## config.mk

```make
export PLATFORM = ihp-sg13g2
export DESIGN_NAME = core_tlb_lookup_arb
export DESIGN_NICKNAME = d
export VERILOG_FILES = /design/src/rtl/core_tlb_lookup_arb.sv
export SDC_FILE = /design/constraint.sdc
export NUM_CORES = 1
export LEC_CHECK = 0
export BUFFER_PORTS_ARGS = -buffer_cell sg13g2_buf_2
export CORE_MARGIN = 35
export CORE_UTILIZATION = 26
export DETAILED_ROUTE_END_ITERATION = 8
export PLACE_DENSITY = 0.87
export SLEW_MARGIN = 20
export SYNTH_ARGS = -nofsm -noshare
export SYNTH_HDL_FRONTEND = slang
export SYNTH_SLANG_ARGS = --single-unit
```

## constraint.sdc

```tcl
create_clock -name clk -period 0.9 [get_ports clk]
set_input_delay 0.045 -clock clk [delete_from_list [all_inputs] [get_ports clk]]
set_output_delay 0.045 -clock clk [all_outputs]
set_load 0.02 [all_outputs]
```

## src/rtl/core_tlb_lookup_arb.sv

```systemverilog
// core_tlb_lookup_arb: shares one registered TLB lookup port between the
// data path (port 0) and instruction fetch (port 1); results return 1 cycle later.
// Ports: clk, rst (async, active-high); req_valid_i/req_vaddr_i/req_ready_o
// per-port request handshake; flush_i kills the issue slot; tlb_wr_i blocks
// lookups around entry writes; lookup_vaddr_o/lookup_resp_i connect to the TLB;
// resp_valid_o/resp_o route the result to the issuing port.

package core_tlb_pkg;
    typedef struct packed {
        logic        found;
        logic [19:0] ppn;
        logic [5:0]  ps;
        logic [1:0]  plv;
        logic [1:0]  mat;
        logic        d;
        logic        v;
    } tlb_s_resp_t;
endpackage

module core_tlb_lookup_arb
    import core_tlb_pkg::*;
#(
    parameter int STARVE_LIMIT = 4
) (
    input  logic             clk,
    input  logic             rst,
    input  logic [1:0]       req_valid_i,
    input  logic [1:0][31:0] req_vaddr_i,
    output logic [1:0]       req_ready_o,
    input  logic             flush_i,
    input  logic             tlb_wr_i,
    output logic [31:0]      lookup_vaddr_o,
    input  tlb_s_resp_t      lookup_resp_i,
    output logic [1:0]       resp_valid_o,
    output tlb_s_resp_t      resp_o
);

    localparam int CW = $clog2(STARVE_LIMIT + 1);
    localparam logic [CW-1:0] LIM = CW'(STARVE_LIMIT);

    // WR_BLOCK means a write was active last cycle: the entry update
    // lands on that edge, so this cycle is the post-write hold.
    typedef enum logic {
        RUN,
        WR_BLOCK
    } state_t;

    state_t        state_q, state_d;
    logic [CW-1:0] starve_q, starve_d;
    logic [1:0]    issued_q;
    logic [1:0]    grant;
    logic          blocked;
    logic          promote;

    always_ff @(posedge clk or posedge rst) begin
        if (rst) begin
            state_q  <= RUN;
            starve_q <= '0;
            issued_q <= 2'b00;
        end else begin
            state_q  <= state_d;
            starve_q <= starve_d;
            issued_q <= grant;
        end
    end

    always_comb begin
        state_d = state_q;
        case (state_q)
            RUN:      if (tlb_wr_i)  state_d = WR_BLOCK;
            WR_BLOCK: if (!tlb_wr_i) state_d = RUN;
            default:  state_d = RUN;
        endcase
    end

    assign blocked = rst | flush_i | tlb_wr_i | (state_q != RUN);
    assign promote = (starve_q >= LIM);

    always_comb begin
        grant = 2'b00;
        if (!blocked) begin
            if (promote) begin
                if (req_valid_i[1])      grant = 2'b10;
                else if (req_valid_i[0]) grant = 2'b01;
            end else begin
                if (req_valid_i[0])      grant = 2'b01;
                else if (req_valid_i[1]) grant = 2'b10;
            end
        end
    end

    // Counts every cycle port 1 waits, blocked cycles included.
    always_comb begin
        starve_d = starve_q;
        if (flush_i || !req_valid_i[1] || grant[1])
            starve_d = '0;
        else if (starve_q < LIM)
            starve_d = starve_q + CW'(1);
    end

    assign req_ready_o    = grant;
    assign lookup_vaddr_o = grant[1] ? req_vaddr_i[1] : req_vaddr_i[0];
    assign resp_valid_o   = issued_q;
    assign resp_o         = lookup_resp_i;

endmodule

```

==> results.txt, run 1 <==
Post-Place Worst Slack: -0.107 ns
Vias/cell: 5.09
total number of yosys warnings: 1
internal power: 0.682 mW
CTS root buffer: buf_4
RSZ-0062 raised after global routing: yes
width of the die: 144 um
worst clock skew: 0.00178 ns
Starting Density: 0.285
DP HPWL: 7130 um
DRC: 0
vias in the first global route: 893
Power Total: 0.887 mW
Critical Path RT: 0.85 ns
Iteration-0 DRC Markers: 32
share of the yosys chip area belonging to registers: 0.205
fraction of layout cells with a size suffix above 1: 0.709
static leakage: 191 nW
Detailed Routing Iterations Pass 1: 4
hold crit path type: in -> reg
clock power share: 0.210
worst setup margin: -0.236 ns
most frequent cells in the layout: buf_2 (99), mux2_1 (26), buf_8 (9)
arrival time at the worst endpoint: 1.09 ns
min cycle time layout: 1.14 ns
Num CTS Buffers: 3
flop2flop setup slack: -0.01 ns
Die Span Y: 144 um
placed cell areas: 2110 um2
Die Footprint: 20800 um2
Fillers: 318
Mapped Nets: 192
commonest non-fill, non-tap cell in the layout: buf_2
Post-Syn Area: 1430 um2
hold path startpoint: req_valid_i[0]
clk sink count: 6
placed insts: 165
register area: 294 um2
drt total wl: 7800 um
Worst-Margin Slew: 0.174 ns
R2R depth: 5
pin count of the biggest net entering global routing: 9
pins over their fanout limit: 0
cell area after layout: 2310 um2
switching share of power: 0.231
violated checks: setup timing
synthesis-stage register bit count: 6
Final setup viols: 36
core area: 5030 um2
Mapped Cells: 89
max_cap viols: 0
hold endpoint: resp_valid_o[0]
fmax: 0.880 GHz
Net Sw Power: 0.205 mW
reg-to-reg startpoint: state_q
clock-pin slew on the worst setup and hold paths: 0.03 ns
Synth cell types: 16
Via Count: 875
nets: 277
Max clock buf depth: 2
WL Metal3: 3190 um
RR Endpoint: starve_q[0]
area delta synth->final: 61.0%
synthesized area per cell: 16.1 um2
Hold Path Depth: 2
CP Max Fanout: 8
Congestion Overflow GR: 0
Power Dens Cells: 384 nW/um2
depth of the CTS H-tree: 1
critical setup path kind: reg -> out
Slew HR: 0.931
number of I/O port buffers: 105
Avg WL per Cell: 45.3 um
Comb power frac: 0.373
Final period util: 1.26
Row Count: 18
Sequential Power Share: 0.417
outcome: complete, but fails checks
final std cells w/o fill: 172
first-pass GRT wire length: 9730 um
Max VDD drop: 1720 uV
WL Metal4: 159 um
Global Route Usage Sum: 0.0469
Ports: 172
TritonCTS clock tree: built
diode count: 0
wire length on Metal2: 4450 um
GP Congestion: 0.607
CP endpoint kind: output port
initial antenna violation count: 0
area of the multi-input gates: 735 um2
remaining antenna violation count: 0
worst skew pair latency: 0.16 ns
# Taps: 0
Final Max Slew Viols: 0
Startpoint Class: register
Fin. Hold Viols: 0
[power by group through the flow]
stage / clock [mW] / sequential (mW) / combinational, mW
2_1_floorplan: 0 / 0.374 / 0.195
3_3_place_gp: 0 / 0.373 / 0.297
3_5_place_dp: 0 / 0.374 / 0.302
4_1_cts: 0.190 / 0.370 / 0.317
5_1_grt: 0.208 / 0.371 / 0.347
6_report: 0.186 / 0.370 / 0.331
[worst max-delay path by stage]
stage	endpoint	cells after the start	startpoint
floorplan	lookup_vaddr_o[14]	5	state_q
global placement	lookup_vaddr_o[8]	7	flush_i
detailed placement	lookup_vaddr_o[7]	7	flush_i
CTS	lookup_vaddr_o[7]	6	state_q
global route	lookup_vaddr_o[7]	6	state_q
finish	lookup_vaddr_o[7]	6	state_q
[timing repair]
action / 4_1_cts / 5_1_grt
setup buffers: 1 / 2
endpoints found under the setup margin: 37 / 38
hold endpoints to repair: 1 / 0
gates resized for setup: 4 / 6
pin swaps: 1 / 0
hold buffers: 1 / 0
[cell families after synthesis]
| group | synth area share |
|---|---|
| and+or+nand+nor | 0.0835 |
| DFF | 0.205 |
| buffers and inverters | 0.282 |
| AOI/OAI and AO/OA | 0.00633 |
| xor gates and xnor gates | 0.0101 |
| muxes | 0.413 |
[metrics by stage]
stage	TNS, ns	hold WS (ns)	util
after floorplan	0	0.0772	-
after global placement	-1.27	0.0901	0.420
after detailed placement	-2.85	0.0901	0.420
after CTS	-7.59	0.0758	0.442
after global routing	-9.31	0.0865	0.459
final	-6.99	0.0886	0.459
[layer usage]
layer | part of all wire | track usage | up-vias
Metal1 | - | - | 445
Metal2 | 0.57 | 0.116 | 388
Metal3 | 0.41 | 0.0727 | 42
Metal4 | 0.020 | 0.00352 | 0
Metal5 | 0 | 0 | -
[final cells by class]
| class | count | share of cell area |
|---|---|---|
| Clock buffer | 3 | 0.0189 |
| Inverter | 1 | 0.00236 |
| Multi-Input combinational cell | 45 | 0.318 |
| Sequential cell | 6 | 0.127 |
| Timing Repair Buffer | 117 | 0.533 |
[critical path, stage by stage (launching register included)]
cell,delay [ns]
dfrbpq_1,0.18
nor4_2,0.12
and3_2,0.20
buf_8,0.10
buf_16,0.08
mux2_1,0.15
buf_2,0.11
[Yosys cell counts]
library cell	instances	area (um2)
buf_1	33	240
mux2_1	26	472
dfrbpq_1	6	294
mux2_2	6	120
buf_16	3	136
and3_1	2	25.4
nand2b_1	2	18.1
nor2b_1	2	18.1
nor3_1	2	18.1
a21oi_1	1	9.07
buf_8	1	23.6
inv_1	1	5.44
nand2_1	1	7.26
nor4_1	1	10.9
nor4_2	1	21.8
xnor2_1	1	14.5
[registers in the layout (all words and copies together) (netlist names)]
name and flops:
starve_q 3, resp_valid_o 2, state_q 1
(Power assumes the default switching activity.)
==> run 2, diff against run 1 <==
--- a/config.mk
+++ b/config.mk
@@ -9,6 +9,7 @@
 export CORE_MARGIN = 35
 export CORE_UTILIZATION = 26
 export DETAILED_ROUTE_END_ITERATION = 8
+export HOLD_SLACK_MARGIN = 0.1
 export PLACE_DENSITY = 0.87
 export SLEW_MARGIN = 20
 export SYNTH_ARGS = -nofsm -noshare
==> results.txt, run 2 (synthesis gave the netlist of run 1 again) <==
outcome: complete, but fails checks
violated checks: setup timing
CP endpoint kind: output port
remaining antenna violation count: 0
Iteration-0 DRC Markers: 70
RSZ-0062 raised after global routing: yes
width of the die: 144 um
Post-Place Worst Slack: -0.107 ns
TritonCTS clock tree: built
drt total wl: 11700 um
Vias/cell: 5.13
Detailed Routing Iterations Pass 1: 4
Die Footprint: 20800 um2
CP Max Fanout: 8
Final setup viols: 33
hold crit path type: in -> reg
Worst Setup EP: lookup_vaddr_o[7]
Final Max Slew Viols: 0
arrival time at the worst endpoint: 1.10 ns
Global Route Usage Sum: 0.0696
Fin. Hold Viols: 0
RR Endpoint: starve_q[0]
CTS root buffer: buf_4
depth of the CTS H-tree: 1
worst skew pair latency: 0.16 ns
number of I/O port buffers: 105
area delta synth->final: 107%
R2R depth: 6
fmax: 0.873 GHz
vias in the first global route: 1108
Ports: 172
max reg flops: 3
Die Span Y: 144 um
diode count: 0
crit path from: state_q
DP HPWL: 7130 um
Starting Density: 0.285
Power Dens Cells: 361 nW/um2
Final period util: 1.27
flop2flop setup slack: 0.01 ns
Startpoint Class: register
Row Count: 18
Hold Path Depth: 3
initial antenna violation count: 0
Via Count: 1052
GP Congestion: 0.607
critical setup path kind: reg -> out
Slew HR: 0.926
placed cell areas: 2110 um2
reg-to-reg startpoint: state_q
fraction of layout cells with a size suffix above 1: 0.615
Critical Path RT: 0.85 ns
DRC: 0
nets: 310
clk sink count: 6
hold path startpoint: req_valid_i[1]
core area: 5030 um2
static leakage: 168 nW
setup TNS: -7.01 ns
worst setup margin: -0.246 ns
Max VDD drop: 1300 uV
pin count of the biggest net entering global routing: 9
cell area after layout: 2960 um2
worst clock skew: 0.00172 ns
Avg WL per Cell: 57.0 um
Power Total: 1.07 mW
Num CTS Buffers: 3
max_cap viols: 0
Congestion Overflow GR: 0
clock-pin slew on the worst setup and hold paths: 0.03 ns
most frequent cells in the layout: buf_2 (95), dlygate4sd3_1 (35), mux2_1 (26)
first-pass GRT wire length: 14100 um
# Taps: 0
pins over their fanout limit: 0
Max clock buf depth: 2
Largest Register: starve_q
commonest non-fill, non-tap cell in the layout: buf_2
Worst-Margin Slew: 0.186 ns
min cycle time layout: 1.15 ns
## run 2: cell count changes in the layout (fill, tap and decap cells not counted)
cell and change:
buf_2 -4, buf_8 +6, nor3_1 -2, nor3_2 +2, buf_1 -3, dlygate4sd3_1 +34
## run 2: cell type report
cell class,count,area (um2)
clock buffer,3,43.5
fill,263,2070
inverter,1,5.44
multi-input combinational,45,749
sequential,6,294
timing repair buffer,150,1870
## run 2: where the power goes
group / switching [mW] / total [mW] / internal (mW)
registers: 0.00260 / 0.370 / 0.368
clock network: 0.0646 / 0.186 / 0.121
logic: 0.224 / 0.512 / 0.288
## run 2: worst max-delay path, cell delays in order (launching register included)
cell	delay, ns
dfrbpq_1	0.18
nor4_2	0.12
and3_2	0.20
buf_8	0.10
buf_16	0.08
mux2_1	0.16
buf_2	0.11
## run 2: what timing repair did
action	4_1_cts	5_1_grt
pin swaps	1	0
endpoints found under the setup margin	37	38
endpoints found under the hold margin	35	0
hold buffers	35	0
gates resized for setup	4	18
setup buffers	1	1
## run 2: worst min-delay path by stage
stage / slack [ns] / to
after global placement: 0.09 / resp_o[11]
after floorplan: 0.08 / state_q
after CTS: 0.10 / starve_q[2]
final: 0.12 / starve_q[1]
after detailed placement: 0.09 / resp_o[11]
after global routing: 0.13 / starve_q[2]
## run 2: metrics by stage
step	std cells	util	hold slack, ns
floorplan	89	-	0.0772
global placement	165	0.420	0.0901
detailed placement	165	0.420	0.0901
CTS	204	0.552	0.102
global route	205	0.589	0.127
finish	205	0.589	0.123
## run 2: routing by layer
metal	track usage	wire (um)	up-vias
Metal3	0.123	5540	26
Metal5	0	0	-
Metal1	-	-	509
Metal2	0.159	6020	517
Metal4	0.000622	131	0
==> run 3, diff against run 2 <==
--- a/config.mk
+++ b/config.mk
@@ -10,7 +10,7 @@
 export CORE_UTILIZATION = 26
 export DETAILED_ROUTE_END_ITERATION = 8
 export HOLD_SLACK_MARGIN = 0.1
-export PLACE_DENSITY = 0.87
+export PLACE_DENSITY = 0.86
 export SLEW_MARGIN = 20
 export SYNTH_ARGS = -nofsm -noshare
 export SYNTH_HDL_FRONTEND = slang
==> results.txt, run 3 (synthesis gave the netlist of run 1 again) <==
outcome: complete, but fails checks
violated checks: setup timing
drt total wl: 12100 um
register area: 294 um2
Vias/cell: 5.30
remaining antenna violation count: 0
area delta synth->final: 113%
diode count: 0
clock-pin slew on the worst setup and hold paths: 0.03 ns
Fin. Hold Viols: 0
clk sink count: 6
Ports: 172
area of the multi-input gates: 737 um2
Startpoint Class: register
max_cap viols: 0
placed cell areas: 2150 um2
Max clock buf depth: 2
static leakage: 161 nW
Starting Density: 0.285
# Taps: 0
critical setup path kind: reg -> out
Largest Register: starve_q
number of I/O port buffers: 105
arrival time at the worst endpoint: 1.10 ns
hold crit path type: in -> reg
Avg WL per Cell: 57.3 um
Core Util, Final: 0.608
commonest non-fill, non-tap cell in the layout: buf_2
TritonCTS clock tree: built
pins over their fanout limit: 0
max reg flops: 3
Num CTS Buffers: 3
RSZ-0062 raised after global routing: yes
CTS root buffer: buf_4
Final period util: 1.27
worst clock skew: 0.00317 ns
Power Dens Cells: 353 nW/um2
vias in the first global route: 1228
Die Footprint: 20800 um2
cell area after layout: 3060 um2
min cycle time layout: 1.15 ns
Critical Path RT: 0.85 ns
most frequent cells in the layout: buf_2 (93), dlygate4sd3_1 (35), mux2_1 (25)
critical path, cell by cell: nor4_2 > and3_2 > buf_8 > buf_16 > mux2_1 > buf_2
Fillers: 263
CP Max Fanout: 8
depth of the CTS H-tree: 1
Final setup viols: 33
initial antenna violation count: 0
Slew HR: 0.930
Worst-Margin Slew: 0.176 ns
fraction of layout cells with a size suffix above 1: 0.592
core area: 5030 um2
Detailed Routing Iterations Pass 1: 4
Global Route Usage Sum: 0.0736
CP endpoint kind: output port
Die Span Y: 144 um
fmax: 0.872 GHz
worst setup margin: -0.247 ns
width of the die: 144 um
Worst path max stage delay: 0.19 ns
Buffers & Inverters on Critical Path: 3
pin count of the biggest net entering global routing: 9
GP Congestion: 0.590
Congestion Overflow GR: 0
Max VDD drop: 1530 uV
Row Count: 18
Iteration-0 DRC Markers: 88
Final Max Slew Viols: 0
DP HPWL: 6970 um
slowest stage cell, crit path: and3_2
nets: 316
DRC: 0
Via Count: 1119
crit-path leading delay family: simple AND/OR/NAND/NOR gates
first-pass GRT wire length: 15000 um
worst skew pair latency: 0.16 ns
## run 3: cell count changes in the layout (fill, tap and decap cells not counted), moves of 2 or more
cell    change
nor3_2      -2
nor3_1      +2
buf_8       +2
buf_2       -2
buf_1       +5
## run 3: metal layers
layer / vias to the layer above / global-route usage / wire, um
Metal1: 521 / - / -
Metal2: 552 / 0.180 / 6370
Metal3: 42 / 0.121 / 5460
Metal5: - / 0 / 7
Metal4: 4 / 0 / 253
## run 3: power by group
part           switching, mW  internal, mW
Combinational          0.230         0.293
Clock                 0.0651         0.121
Sequential           0.00278         0.368
## run 3: worst paths after layout
check / from / to / slack [ns] / cells after the start
worst min-delay path: req_valid_i[1] / starve_q[2] / 0.12 / 3
worst min register to register: starve_q[0] / starve_q[0] / 0.33 / 2
worst max register to register: state_q / starve_q[0] / 0.01 / 6
worst max-delay path: state_q / lookup_vaddr_o[3] / -0.25 / 6
max in group asynchronous: rst / starve_q[2] / 0.58 / 3
min in group asynchronous: rst / state_q / 0.29 / 3
## run 3: final cells by class
class,count,area share
inverter,1,0.00178
multi-input combinational,45,0.241
sequential,6,0.0961
timing repair buffer,156,0.647
clock buffer,3,0.0142
## run 3: timing repair
| item | 4_1_cts | 5_1_grt |
|---|---|---|
| setup buffers | 10 | 0 |
| pin swaps | 1 | 1 |
| resized for setup | 16 | 5 |
| hold buffers | 35 | 0 |
| hold endpoints to repair | 35 | 0 |
| endpoints found under the setup margin | 37 | 38 |
## run 3: through the flow
stage	total power, mW	TNS, ns	setup WS (ns)	hold slack (ns)	cells
3_5_place_dp	0.677	-2.33	-0.120	0.0901	168
6_report	1.08	-7.39	-0.247	0.116	211
4_1_cts	1.06	-7.67	-0.254	0.107	216
5_1_grt	1.11	-9.08	-0.301	0.114	211
2_1_floorplan	0.569	0	0.0600	0.0772	89
3_3_place_gp	0.672	-1.99	-0.0918	0.0901	168
## run 3: worst reg2reg max path, stage delays in order (launching register included)
cell and delay, ns:
dfrbpq_1 0.18, nor4_2 0.11, and3_2 0.19, buf_2 0.10, buf_8 0.09, buf_8 0.07, nor4_1 0.03
